### config.mk
export PLATFORM = ihp-sg13g2
export DESIGN_NAME = pipe_chain_ctrl
export DESIGN_NICKNAME = d
export VERILOG_FILES = /design/src/rtl/pipe_pkg.sv /design/src/rtl/pipe_chain_ctrl_slot.sv /design/src/rtl/pipe_chain_ctrl.sv
export SDC_FILE = /design/constraint.sdc
export NUM_CORES = 1
export LEC_CHECK = 0
export ABC_CLOCK_PERIOD_IN_PS = 4780
export BUFFER_PORTS_ARGS = -buffer_cell sg13g2_buf_2
export CAP_MARGIN = 10
export CORE_MARGIN = 20
export CORE_UTILIZATION = 34
export DETAILED_ROUTE_END_ITERATION = 8
export PLACE_DENSITY_LB_ADDON = 0.3
export SYNTH_ARGS = -nofsm -noshare
export SYNTH_HDL_FRONTEND = slang
export SYNTH_HIERARCHICAL = 1
export SYNTH_SLANG_ARGS = --single-unit
### constraint.sdc
create_clock -name clk -period 4.78 [get_ports clk]
set_input_delay 0.478 -clock clk [delete_from_list [all_inputs] [get_ports clk]]
set_output_delay 0.478 -clock clk [all_outputs]
set_load 0.005 [all_outputs]
### src/rtl/pipe_pkg.sv
// Shared types and constants for the pipeline-register chain.
// Slot indices name the classic five-stage boundaries; slots past MEM/WB are extra memory stages.
package pipe_pkg;

    localparam int unsigned SLOT_IFID  = 0;
    localparam int unsigned SLOT_IDEX  = 1;
    localparam int unsigned SLOT_EXMEM = 2;
    localparam int unsigned SLOT_MEMWB = 3;

    // Per-slot qualifier bits travelling alongside the register tags.
    typedef struct packed {
        logic rs1_use;
        logic rs2_use;
        logic rd_we;
        logic is_load;
    } slot_flags_t;

    localparam int unsigned FLAGS_W = $bits(slot_flags_t);

    localparam slot_flags_t FLAGS_BUBBLE = '{rs1_use: 1'b0, rs2_use: 1'b0, rd_we: 1'b0, is_load: 1'b0};

endpackage

### src/rtl/pipe_chain_ctrl_slot.sv
// One pipeline slot register: bubble beats load, load beats hold.
// A bubble clears every field so an idle slot never carries stale tags.
module pipe_slot
    import pipe_pkg::*;
#(
    parameter int unsigned DATA_W = 64,
    parameter int unsigned RA_W   = 3
) (
    input  logic              clk,
    input  logic              rst,
    input  logic              load,
    input  logic              bubble,
    input  logic              next_valid,
    input  logic [DATA_W-1:0] next_payload,
    input  logic [RA_W-1:0]   next_rs1,
    input  logic [RA_W-1:0]   next_rs2,
    input  logic [RA_W-1:0]   next_rd,
    input  slot_flags_t       next_flags,
    output logic              valid,
    output logic [DATA_W-1:0] payload,
    output logic [RA_W-1:0]   rs1,
    output logic [RA_W-1:0]   rs2,
    output logic [RA_W-1:0]   rd,
    output slot_flags_t       flags
);

    always_ff @(posedge clk or posedge rst) begin
        if (rst) begin
            valid   <= 1'b0;
            payload <= '0;
            rs1     <= '0;
            rs2     <= '0;
            rd      <= '0;
            flags   <= FLAGS_BUBBLE;
        end else if (bubble) begin
            valid   <= 1'b0;
            payload <= '0;
            rs1     <= '0;
            rs2     <= '0;
            rd      <= '0;
            flags   <= FLAGS_BUBBLE;
        end else if (load) begin
            valid   <= next_valid;
            payload <= next_payload;
            rs1     <= next_rs1;
            rs2     <= next_rs2;
            rd      <= next_rd;
            flags   <= next_flags;
        end
    end

endmodule

### src/rtl/pipe_chain_ctrl.sv
// Parametrised IF/ID..MEM/WB register chain with load-use interlock,
// per-slot flush, EX-operand forwarding-source selection and a stall counter.
module pipe_chain_ctrl
    import pipe_pkg::*;
#(
    parameter int unsigned DATA_W         = 64,
    parameter int unsigned NUM_STAGES     = 4,
    parameter int unsigned RA_W           = 3,
    parameter int unsigned LOAD_RDY_STAGE = 3,
    localparam int unsigned SEL_W         = $clog2(NUM_STAGES)
) (
    input  logic                         clk,
    input  logic                         rst,
    input  logic                         in_valid,
    input  logic [DATA_W-1:0]            in_payload,
    input  logic [RA_W-1:0]              in_rs1,
    input  logic [RA_W-1:0]              in_rs2,
    input  logic [RA_W-1:0]              in_rd,
    input  logic                         in_rs1_use,
    input  logic                         in_rs2_use,
    input  logic                         in_rd_we,
    input  logic                         in_is_load,
    input  logic                         freeze,
    input  logic [NUM_STAGES-1:0]        flush_mask,
    output logic                         in_ready,
    output logic [NUM_STAGES-1:0]        stage_valid,
    output logic [NUM_STAGES*DATA_W-1:0] stage_payload,
    output logic [NUM_STAGES*RA_W-1:0]   stage_rd,
    output logic [NUM_STAGES-1:0]        stage_rd_we,
    output logic                         load_use_stall,
    output logic                         fwd_a_hit,
    output logic                         fwd_b_hit,
    output logic [SEL_W-1:0]             fwd_a_src,
    output logic [SEL_W-1:0]             fwd_b_src,
    output logic [15:0]                  stall_cnt
);

    localparam logic [15:0] CNT_MAX = 16'hFFFF;

    logic [NUM_STAGES-1:0] s_valid;
    logic [DATA_W-1:0]     s_payload [NUM_STAGES];
    logic [RA_W-1:0]       s_rs1     [NUM_STAGES];
    logic [RA_W-1:0]       s_rs2     [NUM_STAGES];
    logic [RA_W-1:0]       s_rd      [NUM_STAGES];
    slot_flags_t           s_flags   [NUM_STAGES];

    logic [NUM_STAGES-1:0] nxt_valid;
    logic [DATA_W-1:0]     nxt_payload [NUM_STAGES];
    logic [RA_W-1:0]       nxt_rs1     [NUM_STAGES];
    logic [RA_W-1:0]       nxt_rs2     [NUM_STAGES];
    logic [RA_W-1:0]       nxt_rd      [NUM_STAGES];
    slot_flags_t           nxt_flags   [NUM_STAGES];

    logic [NUM_STAGES-1:0] slot_load;
    logic [NUM_STAGES-1:0] slot_bubble;

    logic [DATA_W-1:0] entry_payload;
    logic [RA_W-1:0]   entry_rs1;
    logic [RA_W-1:0]   entry_rs2;
    logic [RA_W-1:0]   entry_rd;
    slot_flags_t       entry_flags;

    logic haz_a;
    logic haz_b;

    // An empty fetch enters slot 0 as a clean bubble rather than stray tags.
    always_comb begin
        entry_payload = '0;
        entry_rs1     = '0;
        entry_rs2     = '0;
        entry_rd      = '0;
        entry_flags   = FLAGS_BUBBLE;
        if (in_valid) begin
            entry_payload = in_payload;
            entry_rs1     = in_rs1;
            entry_rs2     = in_rs2;
            entry_rd      = in_rd;
            entry_flags   = '{rs1_use: in_rs1_use, rs2_use: in_rs2_use,
                              rd_we: in_rd_we, is_load: in_is_load};
        end
    end

    // Youngest writer decides; only a not-yet-ready load creates a hazard.
    always_comb begin
        haz_a = 1'b0;
        haz_b = 1'b0;
        for (int j = int'(NUM_STAGES) - 1; j >= int'(SLOT_IDEX); j--) begin
            if (s_valid[j] && s_flags[j].rd_we) begin
                if (s_rd[j] == s_rs1[SLOT_IFID]) begin
                    haz_a = s_flags[j].is_load && (j < int'(LOAD_RDY_STAGE) - 1);
                end
                if (s_rd[j] == s_rs2[SLOT_IFID]) begin
                    haz_b = s_flags[j].is_load && (j < int'(LOAD_RDY_STAGE) - 1);
                end
            end
        end
    end

    assign load_use_stall = s_valid[SLOT_IFID] &&
                            ((s_flags[SLOT_IFID].rs1_use && haz_a) ||
                             (s_flags[SLOT_IFID].rs2_use && haz_b));

    assign in_ready = !freeze && !load_use_stall;

    // Forwarding for the ID/EX operands; iterate oldest-first so the youngest match wins.
    always_comb begin
        fwd_a_hit = 1'b0;
        fwd_a_src = '0;
        fwd_b_hit = 1'b0;
        fwd_b_src = '0;
        for (int j = int'(NUM_STAGES) - 1; j >= int'(SLOT_EXMEM); j--) begin
            if (s_valid[SLOT_IDEX] && s_valid[j] && s_flags[j].rd_we) begin
                if (s_flags[SLOT_IDEX].rs1_use && (s_rd[j] == s_rs1[SLOT_IDEX])) begin
                    fwd_a_hit = 1'b1;
                    fwd_a_src = SEL_W'(j);
                end
                if (s_flags[SLOT_IDEX].rs2_use && (s_rd[j] == s_rs2[SLOT_IDEX])) begin
                    fwd_b_hit = 1'b1;
                    fwd_b_src = SEL_W'(j);
                end
            end
        end
    end

    // Freeze holds everything; a stall holds IF/ID and bubbles ID/EX; flush wins over all.
    always_comb begin
        slot_load   = '0;
        slot_bubble = flush_mask;
        if (!freeze) begin
            slot_load = {NUM_STAGES{1'b1}};
            if (load_use_stall) begin
                slot_load[SLOT_IFID]   = 1'b0;
                slot_bubble[SLOT_IDEX] = 1'b1;
            end
        end
    end

    for (genvar k = 0; k < NUM_STAGES; k++) begin : g_slot
        if (k == 0) begin : g_entry
            assign nxt_valid[k]   = in_valid;
            assign nxt_payload[k] = entry_payload;
            assign nxt_rs1[k]     = entry_rs1;
            assign nxt_rs2[k]     = entry_rs2;
            assign nxt_rd[k]      = entry_rd;
            assign nxt_flags[k]   = entry_flags;
        end else begin : g_chain
            assign nxt_valid[k]   = s_valid[k-1];
            assign nxt_payload[k] = s_payload[k-1];
            assign nxt_rs1[k]     = s_rs1[k-1];
            assign nxt_rs2[k]     = s_rs2[k-1];
            assign nxt_rd[k]      = s_rd[k-1];
            assign nxt_flags[k]   = s_flags[k-1];
        end

        pipe_slot #(
            .DATA_W (DATA_W),
            .RA_W   (RA_W)
        ) u_slot (
            .clk          (clk),
            .rst          (rst),
            .load         (slot_load[k]),
            .bubble       (slot_bubble[k]),
            .next_valid   (nxt_valid[k]),
            .next_payload (nxt_payload[k]),
            .next_rs1     (nxt_rs1[k]),
            .next_rs2     (nxt_rs2[k]),
            .next_rd      (nxt_rd[k]),
            .next_flags   (nxt_flags[k]),
            .valid        (s_valid[k]),
            .payload      (s_payload[k]),
            .rs1          (s_rs1[k]),
            .rs2          (s_rs2[k]),
            .rd           (s_rd[k]),
            .flags        (s_flags[k])
        );

        assign stage_payload[k*DATA_W +: DATA_W] = s_payload[k];
        assign stage_rd[k*RA_W +: RA_W]          = s_rd[k];
        assign stage_rd_we[k]                    = s_valid[k] && s_flags[k].rd_we;
    end

    assign stage_valid = s_valid;

    // Counts only cycles the interlock actually costs, i.e. not while frozen.
    always_ff @(posedge clk or posedge rst) begin
        if (rst) begin
            stall_cnt <= '0;
        end else if (load_use_stall && !freeze && (stall_cnt != CNT_MAX)) begin
            stall_cnt <= stall_cnt + 16'd1;
        end
    end

endmodule
### ihp-sg13g2_excerpts/config.mk
# Some lines of ihp-sg13g2/config.mk
# The design's config.mk overrides what is set with ?=.
export DONT_USE_CELLS += \
sg13g2_lgcp_1 \
sg13g2_sighold \
sg13g2_slgcp_1 \
sg13g2_dfrbp_2
export CORE_MARGIN ?= 17.5
export PLACE_DENSITY ?= 0.65
export MIN_ROUTING_LAYER    ?= Metal2
export MAX_ROUTING_LAYER    ?= Metal5
### ihp-sg13g2_excerpts/tech.lef
# Some lines of ihp-sg13g2/lef/sg13g2_tech.lef
LAYER Metal2
  TYPE ROUTING ;
  DIRECTION VERTICAL ;
  PITCH 0.48 ;
  WIDTH 0.20 ;
END Metal2
LAYER Metal3
  TYPE ROUTING ;
  DIRECTION HORIZONTAL ;
  PITCH 0.42 ;
  WIDTH 0.20 ;
END Metal3
LAYER Metal4
  TYPE ROUTING ;
  DIRECTION VERTICAL ;
  PITCH 0.48 ;
  WIDTH 0.20 ;
END Metal4
LAYER Metal5
  TYPE ROUTING ;
  DIRECTION HORIZONTAL ;
  PITCH 0.42 ;
  WIDTH 0.20 ;
END Metal5
# Some lines of ihp-sg13g2/lef/sg13g2_stdcell.lef
SITE CoreSite
  CLASS CORE ;
  SIZE 0.48 BY 3.78 ;
END CoreSite
### ihp-sg13g2_excerpts/setRC.tcl
# Some lines of ihp-sg13g2/setRC.tcl
# Resistance in kohm and capacitance in pF, per um of wire. Final timing uses extracted values instead.
set_layer_rc -layer Metal2 -resistance 2.53519E-03 -capacitance 1.69121E-04
set_layer_rc -layer Metal3 -resistance 1.54329E-03 -capacitance 1.82832E-04
set_layer_rc -layer Metal4 -resistance 6.31424E-04 -capacitance 1.66454E-04
set_layer_rc -layer Metal5 -resistance 6.84051E-04 -capacitance 8.57431E-05
set_wire_rc -signal -resistance 2.07259E-03 -capacitance 1.73072E-04
set_wire_rc -clock -resistance 2.48603E-03 -capacitance 1.44812E-04
### ihp-sg13g2_excerpts/cells.lib
/* Parts of the Liberty data used for synthesis and timing (excerpt, values as in the source).
   Cells: for some kinds of gate, the type with the most total area after synthesis of the first
   run. It also covers part of the worst setup path after layout of the first run. Delay tables are
   given for some arcs of that path, cut to the rows and columns near its slews and loads. Where
   several tables fit an arc's edges, the slowest sets its delay; tables that set no delay on this
   path are left out. The other tables are samples, cut to their first index points. Other cells,
   attributes and tables are omitted. */
/* ihp-sg13g2/lib/sg13g2_stdcell_typ_1p20V_25C.lib */
library (sg13g2_stdcell_typ_1p20V_25C) {
  delay_model : table_lookup;
  capacitive_load_unit (1,pf);
  leakage_power_unit : "1pW";
  time_unit : "1ns";
  voltage_unit : "1V";
  nom_temperature : 25;
  nom_voltage : 1.2;
  operating_conditions (sg13g2_stdcell_typ_1p20V_25C) {
    process : 1;
    temperature : 25;
    voltage : 1.2;
  }
  lu_table_template (TIMING_DELAY_7x7ds1) {
    variable_1 : input_net_transition;
    variable_2 : total_output_net_capacitance;
  }
  power_lut_template (passive_POWER_7x1ds1) {
    variable_1 : input_transition_time;
  }
  cell (sg13g2_a21oi_1) {
    area : 9.072;
    pin (Y) {
      direction : "output";
      function : "!((A1*A2)+B1)";
      timing () {
        related_pin : "A1";
        timing_sense : negative_unate;
        timing_type : combinational;
        cell_rise (TIMING_DELAY_7x7ds1) {
          index_1 ("0.174, 0.3294");
          index_2 ("0.001, 0.0234, 0.039");
          values ( \
            "0.0867366, 0.238452, 0.33006", \
            "0.104241, 0.286579, 0.384197" \
          );
        }
      }
    }
    pin (A1) {
      direction : "input";
      capacitance : 0.00301392;
    }
    pin (A2) {
      direction : "input";
      capacitance : 0.00304949;
    }
    pin (B1) {
      direction : "input";
      capacitance : 0.00287829;
    }
  }
  cell (sg13g2_a21oi_2) {
    area : 14.5152;
    cell_leakage_power : 228.946;
    pin (Y) {
      direction : "output";
      function : "!((A1*A2)+B1)";
    }
    pin (A1) {
      direction : "input";
      capacitance : 0.00581304;
    }
    pin (A2) {
      direction : "input";
      capacitance : 0.00608028;
    }
    pin (B1) {
      direction : "input";
      capacitance : 0.00564011;
    }
  }
  cell (sg13g2_buf_1) {
    area : 7.2576;
    pin (X) {
      direction : "output";
      function : "A";
      timing () {
        related_pin : "A";
        timing_sense : positive_unate;
        timing_type : combinational;
        cell_rise (TIMING_DELAY_7x7ds1) {
          index_1 ("0.0966, 0.174, 0.3294");
          index_2 ("0.001, 0.0234, 0.039, 0.0648, 0.108");
          values ( \
            "0.0829743, 0.149228, 0.192875, 0.26469, 0.385024", \
            "0.103788, 0.170779, 0.214343, 0.286279, 0.406452", \
            "0.132908, 0.202704, 0.246186, 0.317797, 0.437829" \
          );
        }
      }
    }
    pin (A) {
      direction : "input";
      capacitance : 0.00226339;
    }
  }
  cell (sg13g2_buf_16) {
    area : 45.36;
    cell_leakage_power : 1385.39;
    pin (X) {
      direction : "output";
      function : "A";
    }
    pin (A) {
      direction : "input";
      capacitance : 0.0170499;
    }
  }
  cell (sg13g2_dfrbpq_1) {
    area : 48.9888;
    cell_leakage_power : 510.516;
    pin (Q) {
      direction : "output";
      function : "IQ";
      timing () {
        related_pin : "CLK";
        timing_sense : non_unate;
        timing_type : rising_edge;
        cell_rise (TIMING_DELAY_7x7ds1) {
          index_1 ("0.0186, 0.0966");
          index_2 ("0.0234, 0.039, 0.0648");
          values ( \
            "0.221556, 0.264872, 0.336742", \
            "0.259702, 0.303134, 0.374646" \
          );
        }
      }
    }
    pin (CLK) {
      direction : "input";
      capacitance : 0.00276968;
      internal_power () {
        rise_power (passive_POWER_7x1ds1) {
          index_1 ("0.0186, 0.0966");
          values ( \
            "0.0110468, 0.0106605" \
          );
        }
      }
    }
    pin (D) {
      direction : "input";
      capacitance : 0.00141962;
    }
    pin (RESET_B) {
      direction : "input";
      capacitance : 0.00508666;
    }
    ff (IQ,IQN) {
      clear : "RESET_B'";
      clocked_on : "CLK";
      next_state : "D";
    }
  }
  cell (sg13g2_nand2b_1) {
    area : 9.072;
    cell_leakage_power : 128.618;
    pin (Y) {
      direction : "output";
      function : "!(!A_N*B)";
    }
    pin (A_N) {
      direction : "input";
      capacitance : 0.00224218;
    }
    pin (B) {
      direction : "input";
      capacitance : 0.00302537;
    }
  }
  cell (sg13g2_or2_1) {
    area : 9.072;
    pin (X) {
      direction : "output";
      function : "(A+B)";
      timing () {
        related_pin : "B";
        timing_sense : positive_unate;
        timing_type : combinational;
        cell_rise (TIMING_DELAY_7x7ds1) {
          index_1 ("0.0186, 0.0966, 0.174");
          index_2 ("0.0234, 0.039, 0.0648");
          values ( \
            "0.117816, 0.161141, 0.232647", \
            "0.152687, 0.196159, 0.267878", \
            "0.174958, 0.218268, 0.289655" \
          );
        }
      }
    }
    pin (A) {
      direction : "input";
      capacitance : 0.00246875;
    }
    pin (B) {
      direction : "input";
      capacitance : 0.00229712;
    }
  }
  cell (sg13g2_xnor2_1) {
    area : 14.5152;
    pin (Y) {
      direction : "output";
      function : "!(A^B)";
      timing () {
        related_pin : "A";
        timing_sense : positive_unate;
        timing_type : combinational;
        when : "B";
        cell_rise (TIMING_DELAY_7x7ds1) {
          index_1 ("0.0186, 0.0966, 0.174, 0.3294");
          index_2 ("0.001, 0.0234");
          values ( \
            "0.0729248, 0.140903", \
            "0.10391, 0.172873", \
            "0.125105, 0.195179", \
            "0.155739, 0.228027" \
          );
        }
      }
    }
    pin (A) {
      direction : "input";
      capacitance : 0.00562179;
    }
    pin (B) {
      direction : "input";
      capacitance : 0.00508831;
    }
  }
}
== Yosys cells after proc, flatten, opt, wreduce, memory -nomap -nowiden ==
Index checks and enable logic that the tools add are counted.

* Bits in registers: 311
* Input bits: 85

* Add/sub/neg operators: 1
* Equal/unequal tests: 7
* Mux-type cells: 69
* Reduce and logical (&&, ||, !) cells: 25

{| class="wikitable"
|+ Operators with widths
! cell !! number
|-
| 64-bit two-way mux || 9
|-
| 3-bit two-way mux || 19
|-
| 4-bit two-way mux || 8
|-
| 1-bit two-way mux || 23
|-
| 2-bit two-way mux || 10
|-
| 3-bit equality test || 6
|-
| 1-bit logical AND || 18
|-
| 16-bit by 1-bit adder with 16-bit output, second input constant || 1
|-
| 16-bit != test, second input constant || 1
|-
| 2-bit nonzero test || 4
|-
| 1-bit logical NOT || 2
|-
| 1-bit logical OR || 1
|}

== Longest topological paths before layout ==
Gate-level depths: netlist of the first run.

* Depth in word-level cells: 10
* Depth in mapped cells: 9
* Depth with buffers taken out: 7

== Cells and area by module ==
Netlist of the first run, hierarchy kept.

{| class="wikitable"
|+ Modules (own cells, without submodules)
! module !! instances !! cells each !! area an instance (um^2)
|-
| pipe_slot || 4 || 339 || 6,834.8
|-
| pipe_chain_ctrl || 1 || 203 || 2,649.0
|}

== Worst setup path after synthesis of the first run ==
No wires, ideal clock.

* Kind: input -> register
* From: in freeze
* To: reg g_slot[1].u_slot.payload[16]
* Data arrival time: 1,423 ps
* Data required time: 4,659 ps
* Slack: 3,237 ps
* Stages on the path: 8
* Cell sequence: inv_1 -> nand2_1 -> a21oi_1 -> or2_1 -> buf_8 -> buf_4 -> buf_8 -> a21oi_2

* Cells in the longest elaborated chain, start to end: 2
* Elaborated cells between the ends (all ways): 4
* Those cells by class: mux: 3; reduce/logical: 1

{| class="wikitable"
|+ Ends and longest elaborated chain
! item !! line !! RTL
|-
| from (decl) || pipe_chain_ctrl.sv:23 || <nowiki>input logic freeze,</nowiki>
|-
| 1-bit two-way mux (*) || pipe_chain_ctrl.sv:129 || <nowiki>if (!freeze) begin</nowiki>
|-
| net slot_bubble[1] || pipe_chain_ctrl.sv:55 || <nowiki>logic [NUM_STAGES-1:0] slot_bubble;</nowiki>
|-
| 64-bit two-way mux or 2-bit nonzero test (tied branches) || -- ||
|-
| to (signal assigned) || pipe_chain_ctrl_slot.sv:44 || <nowiki>payload <= next_payload;</nowiki>
|-
| to (decl) || pipe_chain_ctrl_slot.sv:20 || <nowiki>output logic [DATA_W-1:0] payload,</nowiki>
|}

The timed path passes the listed nets; every way through them passes the cells marked *.
A chain may end at the register's enable or synchronous reset.

== Final worst setup path of the first run ==
* From: reg g_slot[1].u_slot.rd[0]
* To: reg g_slot[1].u_slot.payload[44]

* Cells in the longest elaborated chain, start to end: 9
* Elaborated cells between the ends (all ways): 14
* Those cells by class: eq/ne: 2; mux: 7; reduce/logical: 5

{| class="wikitable"
|+ Ends and longest elaborated chain
! item !! line !! RTL
|-
| from (decl) || pipe_chain_ctrl_slot.sv:23 || <nowiki>output logic [RA_W-1:0] rd,</nowiki>
|-
| from (signal assigned) || pipe_chain_ctrl_slot.sv:47 || <nowiki>rd <= next_rd;</nowiki>
|-
| 3-bit equality test, on equally long branches || pipe_chain_ctrl.sv:89, pipe_chain_ctrl.sv:92 ||
|-
| 1-bit two-way mux, on equally long branches || pipe_chain_ctrl.sv:89, pipe_chain_ctrl.sv:92 ||
|-
| 1-bit two-way mux || pipe_chain_ctrl.sv:88 || <nowiki>if (s_valid[j] && s_flags[j].rd_we) begin</nowiki>
|-
| 1-bit logical AND, on equally long branches || pipe_chain_ctrl.sv:100, pipe_chain_ctrl.sv:101 ||
|-
| 1-bit logical OR (*) || pipe_chain_ctrl.sv:100 || <nowiki>((s_flags[SLOT_IFID].rs1_use && haz_a) ||</nowiki>
|-
| 1-bit logical AND (*) || pipe_chain_ctrl.sv:99 || <nowiki>assign load_use_stall = s_valid[SLOT_IFID] &&</nowiki>
|-
| 1-bit two-way mux (*) || pipe_chain_ctrl.sv:131 || <nowiki>if (load_use_stall) begin</nowiki>
|-
| 1-bit two-way mux (*) || pipe_chain_ctrl.sv:129 ||
|-
| net slot_bubble[1] || pipe_chain_ctrl.sv:55 ||
|-
| 64-bit two-way mux or 2-bit nonzero test (tied branches) || -- ||
|}

Marked as above.

== Use of the excerpt's cells after synthesis of the first run ==
{| class="wikitable"
|+ Cells by type
! cell type !! number !! area of all instances (um^2)
|-
| dfrbpq_1 || 328 || 16,068.3
|-
| a21oi_2 || 248 || 3,599.8
|-
| nand2b_1 || 315 || 2,857.7
|-
| buf_16 || 32 || 1,451.5
|-
| a21oi_1 || 65 || 589.7
|-
| xnor2_1 || 21 || 304.8
|-
| buf_1 || 15 || 108.9
|-
| or2_1 || 1 || 9.1
|-
| other types (19) || 534 || 4,998.7
|-
| total || 1,559 || 29,988.4
|}

== Cell delays on the worst setup path of the routed design of the first run ==
With extracted wires. A load is pins plus wire; the timer also models wire resistance, so a delay can differ from the table's value at that load.

* Kind: register -> register
* Clock arrival at the launching flip-flop: 0.2710 ns

{| class="wikitable"
|+ Arc by arc
! cell type !! pins !! edge in and out !! wire delay to the input (ns) !! input transition (ns) !! load capacitance (pF) !! cell delay (ns)
|-
| dfrbpq_1 || CLK -> Q || rise -> rise || 0.0000 || 0.0248 || 0.0348 || 0.2557
|-
| xnor2_1 || A -> Y || rise -> rise || 0.0009 || 0.1463 || 0.0045 || 0.1283
|-
| nand4_1 || C -> Y || rise -> fall || 0.0000 || 0.0773 || 0.0206 || 0.2567
|-
| a21oi_1 || A1 -> Y || fall -> rise || 0.0004 || 0.2522 || 0.0163 || 0.2093
|-
| or2_1 || B -> X || rise -> rise || 0.0002 || 0.1725 || 0.0535 || 0.2566
|-
| buf_1 || A -> X || rise -> rise || 0.0005 || 0.2212 || 0.0297 || 0.1980
|-
| buf_1 || A -> X || rise -> rise || 0.0005 || 0.1279 || 0.0381 || 0.1988
|-
| buf_1 || A -> X || rise -> rise || 0.0002 || 0.1607 || 0.0439 || 0.2236
|-
| buf_1 || A -> X || rise -> rise || 0.0017 || 0.1842 || 0.0641 || 0.2854
|-
| a21oi_2 || B1 -> Y || rise -> fall || 0.0021 || 0.2652 || 0.0030 || 0.0625
|}

* Data arrival time: 2.3524 ns
* Data required time: 4.9246 ns
* Slack: 2.5722 ns

==> metrics.md, run 1 <==
| Metric | Value |
|---|---|
| CP max stage delay | just under 0.3 ns |
| Hold slack | between 0.2 and 0.3 ns |
| Area taken by multi-input logic gates | about 10000 um^2 |
| Sink Count | just over 300 |
| CTS max path bufs | 3 |
| Buf+Inv Stages, Crit Path | 4 |
| Vias in the first global route | about 12000 |
| ANT nets after route | 0 |
| PostCTS Resize Cnt | 0 |
| TritonCTS clock tree | built |
| Reg-to-reg slack, setup | 2.57 ns |
| Maximum resistive drop on vdd | roughly 4.7 mV |
| Core ar. | roughly 80000 um^2 |
| Worst hold endpoint | stall_cnt[9] |
| CP startpoint kind | flop |
| Final period util | 46.2% |
| Final count of pins violating max slew | 0 |
| RePlAce Congestion | approximately 0.54 |
| DRC | 0 |
| Maxcap violations | 0 |
| Critical-path top delay cell | buf_1 |
| Post-Synthesis Cells | ~1500 |
| Number of H-tree levels | 3 |
| Crit-path cells | xnor2_1 -> nand4_1 -> a21oi_1 -> or2_1 -> buf_1 -> buf_1 -> buf_1 -> buf_1 -> a21oi_2 |
| Hold Path Cell Cnt | 1 |
| WP data arrival | 2.35 ns |
| CP Max Fanout | 8 |
| Hold Crit Start | stall_cnt[9] |
| Maximum clock frequency | ~0.45 GHz |
| Placement Setup Slack | 2.55 ns |
| Area grow syn2layout | 15.1% |
| Largest net degree at the start of global routing | 9 |
| Seq. cell area | around 15000 um^2 |
| Family with the most delay on the worst path | buffers and inverters |
| FP Rows | 75 |
| DR vias | 11600 |
| Total grt overflow | 0 |
| DPL Wire Length | 54.4 mm |
| Synth Cell Area | roughly 29000 um^2 |
| Final Hold Fails | 0 |
| Fin area | 32900 um^2 |
| DP Area | 30600 um^2 |
| Fin Setup TNS | 0 ns |
| Synthesized netlist net count | ~1600 |
| Pwr Density | between 150 and 200 nW/um^2 |
| Worst Reg-to-Reg Cells | 9 |
| Status | complete, no violations |
| Num CTS Buffers | 48 |
| Worst endpoint required time | 4.92 ns |
| Fin crit period | 2.21 ns |
| Clock skew | 0.00752 ns |
| Initial DRC count | between 400 and 500 |
| Initial antenna violation count | 0 |
| Worst-path clk slew | approximately 0.020 ns |
| Filler cell count | 5112 |
| Crit end category | flop |
| Synth warnings | 7 |
| First-pass GRT wire length | about 96 mm |
| Avg Inst Size Synth | approximately 19 um^2 |
| Drt pass-1 iters | 4 |
| Tap Count | 0 |
| Clk Latency, worst-skew pair | approximately 0.28 ns |
| Leak | 3260 nW |
| RSZ-0062 raised after global routing | false |
| Final worst slack | 2.57 ns |
| Clock root buffer | buf_16 |
| Starting density of the core | around a third |
| Drt total wl | roughly 67 mm |
| Critical path class | reg2reg |
| Die W | 330 um |
| Vias/cell | just under 6 |
| Post-layout nets | about 2100 |
| Die area | about 110000 um^2 |
| Pins over their fanout limit | 0 |
| Worst hold path class | reg2reg |
| R2r endpoint | g_slot[1].u_slot/payload[44] |
| Final Setup Violations | 0 |
| GR Util All Layers | roughly 7.8% |
| Wire length per cell | 33.2 um |
| Antenna diodes | 0 |
| R2R Path Start | g_slot[1].u_slot/rd[0] |
| Most used cell, CP | buf_1 |
| Share of layout cells above drive strength 1 | between 30% and 40% |
| Postcts setup bufs | 0 |
| Worst-margin pin slew | 0.440 ns |
| Hold buffers post-CTS | 0 |
| Max-slew headroom | just over 80% |
| Die Height | ~330 um |
| Port bufs | ~380 |
| Stages on the worst setup path | 9 |
| Num ports | ~390 |
## metal layers
layer   vias up  wire [um]  GRT usage, %
Metal5        -          5             0
Metal4        2        828        0.0471
Metal3       95      30900          13.3
Metal2     5438      34900          18.3
Metal1     6084          -             -
## state kept, by name, indices dropped and copies added (netlist names)
register / count
g_slot.u_slot/valid: 4
g_slot.u_slot/flags: 10
g_slot.u_slot/rs1: 6
stall_cnt: 16
g_slot.u_slot/rd: 12
g_slot.u_slot/payload: 256
g_slot.u_slot/rs2: 6
## report_power, final
| group | switching, mW | total [mW] | internal (mW) |
|---|---|---|---|
| sequential | 0.0263 | 3.59 | 3.57 |
| clock | 0.787 | 2.28 | 1.49 |
| combinational | 0.173 | 0.303 | 0.130 |
## worst max path at each step
stage	slack (ns)	to	startpoint
after floorplan	2.74	g_slot[0].u_slot/flags[0]	rst
after global placement	2.60	g_slot[1].u_slot/payload[44]	freeze
after detailed placement	2.55	g_slot[1].u_slot/payload[44]	freeze
after CTS	2.57	g_slot[1].u_slot/payload[48]	g_slot[1].u_slot/rd[0]
after global routing	2.39	g_slot[1].u_slot/payload[48]	g_slot[1].u_slot/rd[0]
final	2.57	g_slot[1].u_slot/payload[44]	g_slot[1].u_slot/rd[0]
## per-stage QoR
step / power [mW] / cells / util [%]
finish: 6.18 / 2003 / 40.0
detailed placement: 3.93 / 1953 / 37.3
global placement: 3.93 / 1953 / 37.3
CTS: 6.21 / 2003 / 40.0
global route: 6.32 / 2003 / 40.0
floorplan: 3.89 / 1487 / -
## area by class of cell
| cell class | count | area share [%] |
|---|---|---|
| Sequential cell | 310 | 46.2 |
| Multi-Input combinational cell | 1052 | 31.9 |
| Timing Repair Buffer | 582 | 15.0 |
| Clock buffer | 49 | 6.76 |
| Inverter | 9 | 0.149 |
| Clock inverter | 1 | 0.0221 |
## placed cells by master (no fill, tap or decap)
cell        n
xor2_1     10
or2_1       1
inv_1       9
buf_2     384
o21ai_1     2
mux2_1      2
nand2_1   308
nand4_1     6
nand3_1    10
a221oi_1    2
nor4_2      1
and2_1     81
nor3_1      2
buf_1     198
nand2b_1  297
nand3b_1    1
nor2b_1     1
inv_2       1
and4_1      2
a21oi_2   230
dfrbpq_1  310
nor2_1      8
a21oi_1    65
xnor2_1    21
buf_16     49
or4_1       2
No activity file was read; power rests on OpenSTA's default activity.
==> run 2, diff against run 1 <==
--- a/config.mk
+++ b/config.mk
@@ -5,7 +5,8 @@
 export SDC_FILE = /design/constraint.sdc
 export NUM_CORES = 1
 export LEC_CHECK = 0
-export ABC_CLOCK_PERIOD_IN_PS = 4780
+export ABC_AREA = 1
+export ABC_CLOCK_PERIOD_IN_PS = 2000
 export BUFFER_PORTS_ARGS = -buffer_cell sg13g2_buf_2
 export CAP_MARGIN = 10
 export CORE_MARGIN = 20
==> constraint.sdc (replaced) <==
create_clock -name clk -period 2 [get_ports clk]
set_input_delay 0.2 -clock clk [delete_from_list [all_inputs] [get_ports clk]]
set_output_delay 0.2 -clock clk [all_outputs]
set_load 0.005 [all_outputs]
==> run 2 against run 1 <==
  * Synthesized area shrank 8.4%
  * Die area shrank 7.4%
  * Fmax grew 23%
  * Cell count grew 8.0%
  * Via count grew 4.7%
==> metrics.md, run 2 <==
| Metric | Value |
|---|---|
| Crit-path cells | nand2_2 -> nor3_2 -> nand4_1 -> nor3_2 -> nand4_1 -> nor3_2 -> nand3_1 -> nand2_2 -> buf_8 -> nand2_2 -> nand2_2 |
| DPL Wire Length | 56.8 mm (+4.3%) |
| Fin area | 31900 um^2 (-2.8%) |
| Fin Setup TNS | 0 ns (unchanged) |
| R2r endpoint | stall_cnt[0] |
| Vias in the first global route | 12500 (+1.5%) |
| Final worst slack | 0.206 ns (-2.37 ns) |
| Clock skew | 0.0189 ns (+0.0114 ns) |
| Fin crit period | 1.79 ns (-0.414 ns) |
| Core ar. | 75400 um^2 (-8.1%) |
| Initial antenna violation count | 0 (unchanged) |
| Final Setup Violations | 0 (unchanged) |
| DR vias | 12200 (+4.7%) |
| R2R Path Start | stall_cnt[1] |
| First-pass GRT wire length | 100 mm (+4.2%) |
| Filler cell count | 4714 (-7.8%) |
| FP Rows | 72 (-4.0%) |
| Maximum resistive drop on vdd | 12.9 mV (+170%) |
| Pwr Density | 447 nW/um^2 (+140%) |
| Seq. cell area | 15200 um^2 (unchanged) |
| CP endpoint | stall_cnt[0] |
| Postcts setup bufs | 0 (unchanged) |
| Wire length per cell | 31.8 um (-4.4%) |
| Num CTS Buffers | 48 (unchanged) |
| CP Max Fanout | 7 (-1) |
| RePlAce Congestion | 0.579 (+7.5%) |
| Die W | 317 um (-3.8%) |
| Worst endpoint required time | 2.20 ns (-2.72 ns) |
| Hold Crit Start | in_rd_we |
| Worst Reg-to-Reg Cells | 11 (+2) |
| ANT nets after route | 0 (unchanged) |
| Regs by FF count | g_slot.u_slot/payload: 256 flops, stall_cnt: 16 flops, g_slot.u_slot/rd: 12 flops |
| RSZ-0062 raised after global routing | false |
| Final count of pins violating max slew | 0 (unchanged) |
| Port bufs | 384 (unchanged) |
| Maxcap violations | 0 (unchanged) |
| Critical-path top delay cell | nand4_1 |
| CP startpoint kind | flop |
| Max-slew headroom | 84.0% (+1.5 points) |
| Drt total wl | 68.7 mm (+3.2%) |
| Placement Setup Slack | 0.147 ns (-2.40 ns) |
| Antenna diodes | 0 (unchanged) |
| Pins over their fanout limit | 0 (unchanged) |
| Largest net degree at the start of global routing | 9 (unchanged) |
| Crit end category | flop |
| Worst-margin pin slew | 0.401 ns (-0.0385 ns) |
| Avg Inst Size Synth | 16.1 um^2 (-16%) |
| Max reg flops | 256 (unchanged) |
| Reg-to-reg slack, setup | 0.21 ns (-2.37 ns) |
| Share of layout cells above drive strength 1 | 23.3% (-9.9 points) |
| DP Area | 29900 um^2 (-2.4%) |
| Drt pass-1 iters | 4 (unchanged) |
| Maximum clock frequency | 0.558 GHz (+23%) |
| Worst hold path class | in2reg |
| Number of H-tree levels | 3 (unchanged) |
| Hold buffers post-CTS | 0 (unchanged) |
| Status | complete, no violations |
| Worst setup startpoint | stall_cnt[1] |
| CP max stage delay | 0.24 ns (-0.05 ns) |
| GR Util All Layers | 8.76% (+0.97 points) |
| Num ports | 385 (unchanged) |
| Area grow syn2layout | 22.1% |
| CTS max path bufs | 3 (unchanged) |
| Vias/cell | 5.62 (-3.1%) |
| TritonCTS clock tree | built |
| Post-layout nets | 2248 (+7.7%) |
| Worst-path clk slew | 0.03 ns (about the same) |
| Initial DRC count | 544 (+20%) |
| Largest reg by FF count | g_slot.u_slot/payload |
| Clock root buffer | buf_8 |
| Synth warnings | 7 (unchanged) |
| Synthesized netlist net count | 1707 (+8.6%) |
| Die Height | 317 um (-3.8%) |
| Final period util | 89.7% (+43 points) |
| DRC | 0 (unchanged) |
| Most used cell, CP | nand2_2 |
| WP data arrival | 2.00 ns (-0.35 ns) |
| Starting density of the core | 34.7% (-0.12 points) |
| Commonest cells after routing, fill and taps aside | nand2_1 (683), buf_2 (408), nand3_1 (312) |
| Tap Count | 0 (unchanged) |
| Synth Cell Area | 26100 um^2 (-8.4%) |
| Sink Count | 310 (unchanged) |
| Critical path class | reg2reg |
| Area taken by multi-input logic gates | 8800 um^2 (-16%) |
| Leak | 2880 nW (-12%) |
| Post-Synthesis Cells | 1622 (+9.1%) |
| Die area | 101000 um^2 (-7.4%) |
| Final Hold Fails | 0 (unchanged) |
| Clk Latency, worst-skew pair | 0.33 ns (+0.05 ns) |
| Leading cell type in the layout, fill and taps excluded | nand2_1 |
| Total grt overflow | 0 (unchanged) |
## run 2: cell count changes in the layout (fill, tap and decap cells not counted), moves of 7 or more
cell / previous run / this run
buf_1: 198 / 191
xnor2_1: 21 / 8
nand2_1: 308 / 683
buf_8: 0 / 15
a21oi_1: 65 / 5
nand2b_1: 297 / 4
a21oi_2: 230 / 0
nand2_2: 0 / 22
nand3_1: 10 / 312
buf_16: 49 / 40
buf_2: 384 / 408
inv_1: 9 / 101
and2_1: 81 / 0
## run 2: power breakdown
part | switching [mW] | total (mW) | internal (mW)
combinational | 0.413 | 0.636 | 0.222
sequential | 0.0636 | 8.59 | 8.53
clock | 1.80 | 5.03 | 3.23
total | 2.27 | 14.3 | 12.0
## run 2: what timing repair did
item                       4_1_cts  5_1_grt
hold endpoints to repair         0        0
gates resized for setup          1        2
setup endpoints to repair        1        1
pin swaps                        0        0
## run 2: final cells by class
| cell class | instances | share of cell area [%] |
|---|---|---|
| clock buffers | 49 | 6.35 |
| clock inverters | 1 | 0.0227 |
| inverters | 106 | 1.88 |
| multi-input cells | 1087 | 27.6 |
| flip-flops and latches | 310 | 47.6 |
| repair buffers | 610 | 16.6 |
## run 2: worst min-delay path by stage
stage / to / slack [ns] / depth (start not counted)
6_report: g_slot[0].u_slot/flags[1] / 0.10 / 5
5_1_grt: g_slot[0].u_slot/rd[2] / 0.06 / 5
3_3_place_gp: g_slot[3].u_slot/payload[29] / 0.27 / 2
3_5_place_dp: g_slot[3].u_slot/payload[13] / 0.28 / 2
4_1_cts: g_slot[0].u_slot/payload[61] / 0.06 / 5
2_1_floorplan: g_slot[3].u_slot/flags[1] / 0.26 / 2
## run 2: routing by layer
layer   GRT usage (%)  up-vias  wire length [um]
Metal1              -     6446                 -
Metal3           14.6      128             31500
Metal2           20.8     5587             36000
Metal5              0        -                 0
Metal4          0.189        0              1120
## run 2: through the flow
| step | total power, mW | cells | hold WS (ns) | util (%) |
|---|---|---|---|---|
| after floorplan | 9.02 | 1622 | 0.265 | - |
| after global placement | 9.30 | 2112 | 0.274 | 39.6 |
| after detailed placement | 9.31 | 2113 | 0.278 | 39.6 |
| after CTS | 14.3 | 2163 | 0.0618 | 42.3 |
| after global routing | 14.6 | 2163 | 0.0599 | 42.4 |
| final | 14.3 | 2163 | 0.102 | 42.4 |
## run 2: critical path, delay by kind of cell (launching register included)
kind	cells	cell delay, ns
simple gates	10	1.31
flops	1	0.23
buf+inv	1	0.12
==> run 3, diff against run 2 <==
--- a/config.mk
+++ b/config.mk
@@ -7,10 +7,10 @@
 export LEC_CHECK = 0
 export ABC_AREA = 1
 export ABC_CLOCK_PERIOD_IN_PS = 2000
-export BUFFER_PORTS_ARGS = -buffer_cell sg13g2_buf_2
+export BUFFER_PORTS_ARGS = -buffer_cell sg13g2_buf_1
 export CAP_MARGIN = 10
 export CORE_MARGIN = 20
-export CORE_UTILIZATION = 34
+export CORE_UTILIZATION = 33
 export DETAILED_ROUTE_END_ITERATION = 8
 export PLACE_DENSITY_LB_ADDON = 0.3
 export SYNTH_ARGS = -nofsm -noshare
==> run 3 against run 2 <==
  * Via count rose by 0.62%
  * Cell count increased by 0.79%
  * Sequential power about the same
  * First-iteration DRC count up 3.1%
  * Clock skew decreased by 0.014 ns
==> metrics.md, run 3 (synthesis results as in run 2) <==
| Metric | Value |
|---|---|
| CP max stage delay | 0.25 ns (about the same) |
| Leak | 3020 nW (+5.0%) |
| Hold Crit Start | in_rs2[1] |
| CP Max Fanout | 8 (+1) |
| RSZ-0062 raised after global routing | false |
| Clock skew | 0.00482 ns (-0.0141 ns) |
| CTS max path bufs | 3 (unchanged) |
| Fin Setup TNS | 0 ns (unchanged) |
| Largest net degree at the start of global routing | 9 (unchanged) |
| CP startpoint kind | flop |
| Starting density of the core | 33.7% (-1.0 points) |
| Area taken by multi-input logic gates | 8800 um^2 (about the same) |
| Crit end category | flop |
| Maximum resistive drop on vdd | 15.5 mV (+20%) |
| Worst hold endpoint | g_slot[0].u_slot/rs2[1] |
| GR Util All Layers | 8.45% (-0.31 points) |
| Largest reg by FF count | g_slot.u_slot/payload |
| Sink Count | 310 (unchanged) |
| Post-layout nets | 2265 (+0.76%) |
| TritonCTS clock tree | built |
| Clock root buffer | buf_16 |
| Antenna diodes | 0 (unchanged) |
| Clk pwr share | 37.2% (+1.9 points) |
| Wire length per cell | 31.3 um (-1.4%) |
| Worst endpoint required time | 2.15 ns (-0.05 ns) |
| Final count of pins violating max slew | 0 (unchanged) |
| FP Rows | 73 (+1.4%) |
| DRC | 0 (unchanged) |
| Pins over their fanout limit | 0 (unchanged) |
| Worst hold path class | in2reg |
| Worst-path clk slew | 0.02 ns (about the same) |
| Worst-margin pin slew | 0.405 ns (+0.00403 ns) |
| Worst Reg-to-Reg Cells | 12 (+1) |
| Flop pwr share | 58.7% (-1.6 points) |
| Die area | 103000 um^2 (+2.6%) |
| Filler cell count | 4895 (+3.8%) |
| ANT nets after route | 0 (unchanged) |
| Final Setup Violations | 0 (unchanged) |
| Hold slack | 0.160 ns (+0.0582 ns) |
| R2r endpoint | stall_cnt[2] |
| Regs by FF count | g_slot.u_slot/payload: 256 flops, stall_cnt: 16 flops, g_slot.u_slot/rd: 12 flops |
| Crit-path cells | nand2_2 -> nor3_2 -> nand4_1 -> nor3_2 -> nand4_1 -> nor3_2 -> nand3_1 -> buf_1 -> buf_1 -> nand2_1 -> nand2_1 -> nand2_1 |
| Share of layout cells above drive strength 1 | 5.69% (-18 points) |
| Final period util | 94.2% (+4.5 points) |
| Drt pass-1 iters | 5 (+1) |
| Final Hold Fails | 0 (unchanged) |
| Leading cell type in the layout, fill and taps excluded | nand2_1 |
| DR vias | 12200 (+0.62%) |
| Internal power | 12.3 mW (+2.6%) |
| Commonest cells after routing, fill and taps aside | nand2_1 (683), buf_1 (587), nand3_1 (312) |
| Combinational share of power | 4.1% (-0.4 points) |
| Reg-to-reg slack, setup | 0.12 ns (-0.09 ns) |
| Num ports | 385 (unchanged) |
| Drt total wl | 68.3 mm (-0.65%) |
| Final Non-Filler Cells | 2180 (+0.79%) |
| Vias/cell | 5.61 (-0.17%) |
| DPL Wire Length | 56.7 mm (about the same) |
| Status | complete, no violations |
| Maximum clock frequency | 0.531 GHz (-4.8%) |
| Switching part of the total | 16.0% (+0.091 points) |
| Cells after DPL | 2126 (+0.62%) |
| WP data arrival | 2.04 ns (+0.04 ns) |
| Vias in the first global route | 12400 (-1.2%) |
| Critical-path top delay cell | dfrbpq_1 |
| Num CTS Buffers | 48 (unchanged) |
| Max reg flops | 256 (unchanged) |
| Clk Latency, worst-skew pair | 0.27 ns (-0.06 ns) |
| Number of H-tree levels | 3 (unchanged) |
| RePlAce Congestion | 0.553 (-4.4%) |
| Initial DRC count | 561 (+3.1%) |
| Initial antenna violation count | 0 (unchanged) |
| Die W | 321 um (+1.3%) |
| R2R Path Start | stall_cnt[0] |
| Pwr Density | 464 nW/um^2 (+3.9%) |
| Max-slew headroom | 83.8% (-0.16 points) |
| Total grt overflow | 0 (unchanged) |
| Maxcap violations | 0 (unchanged) |
| Critical path class | reg2reg |
| First-pass GRT wire length | 98.1 mm (-2.3%) |
| Seq. cell area | 15200 um^2 (unchanged) |
| Core ar. | 77600 um^2 (+3.0%) |
| Area grow syn2layout | 20.7% |
| Hold buffers post-CTS | 0 (unchanged) |
| NetSw | 2.35 mW (+3.3%) |
| Postcts setup bufs | 0 (unchanged) |
| Fin crit period | 1.88 ns (+0.0910 ns) |
| Tap Count | 0 (unchanged) |
| PostCTS Resize Cnt | 0 (-1) |
| Die Height | 321 um (+1.3%) |
| Hold Path Cell Cnt | 5 (unchanged) |
| Port bufs | 384 (unchanged) |
-- run 3: routing by layer --
layer	share of wire (%)	vias to the layer above	routed length [um]	global-route usage (%)
Metal4	2.1	0	1470	0.0248
Metal2	52	5559	35200	20.4
Metal5	0	-	0	0
Metal3	46	189	31500	14.0
Metal1	-	6488	-	-
-- run 3: cell type report --
| cell class | instances | area share, % |
|---|---|---|
| flip-flops and latches | 310 | 48.1 |
| multi-input cells | 1087 | 27.9 |
| inverters | 106 | 1.90 |
| repair buffers | 627 | 15.0 |
| clock buffers | 49 | 7.04 |
| clock inverters | 1 | 0.0230 |
-- run 3: worst max-delay path, delay by kind of cell, from the launching register on --
family | cells | cell delay (ns)
AND/OR/NAND/NOR | 10 | 1.23
buffers and inverters | 2 | 0.30
flip-flops | 1 | 0.25
-- run 3: worst max-delay path by stage --
stage	cells after the start	startpoint	slack (ns)	end
finish	12	stall_cnt[0]	0.12	stall_cnt[2]
global route	10	g_slot[1].u_slot/rd[1]	0.0001	g_slot[0].u_slot/payload[37]
CTS	12	stall_cnt[0]	0.15	stall_cnt[2]
detailed placement	12	stall_cnt[0]	0.17	stall_cnt[2]
global placement	12	stall_cnt[0]	0.24	stall_cnt[2]
floorplan	1	rst	0.24	g_slot[0].u_slot/flags[0]
-- run 3: power groups by stage --
stage / Combinational (mW) / Clock, mW / Sequential (mW)
2_1_floorplan: 0.365 / 0 / 8.66
3_3_place_gp: 0.612 / 0 / 8.66
3_5_place_dp: 0.618 / 0 / 8.66
4_1_cts: 0.620 / 5.49 / 8.60
5_1_grt: 0.683 / 5.71 / 8.60
6_report: 0.606 / 5.44 / 8.60
-- run 3: stage by stage --
stage	instance area, um^2	total power, mW	worst slack, ns	utilization (%)
6_report	31600	14.6	0.115	40.7
3_3_place_gp	29300	9.27	0.244	37.8
4_1_cts	31500	14.7	0.148	40.6
3_5_place_dp	29300	9.28	0.165	37.8
2_1_floorplan	26100	9.02	0.238	-
5_1_grt	31600	15.0	0.000127	40.7
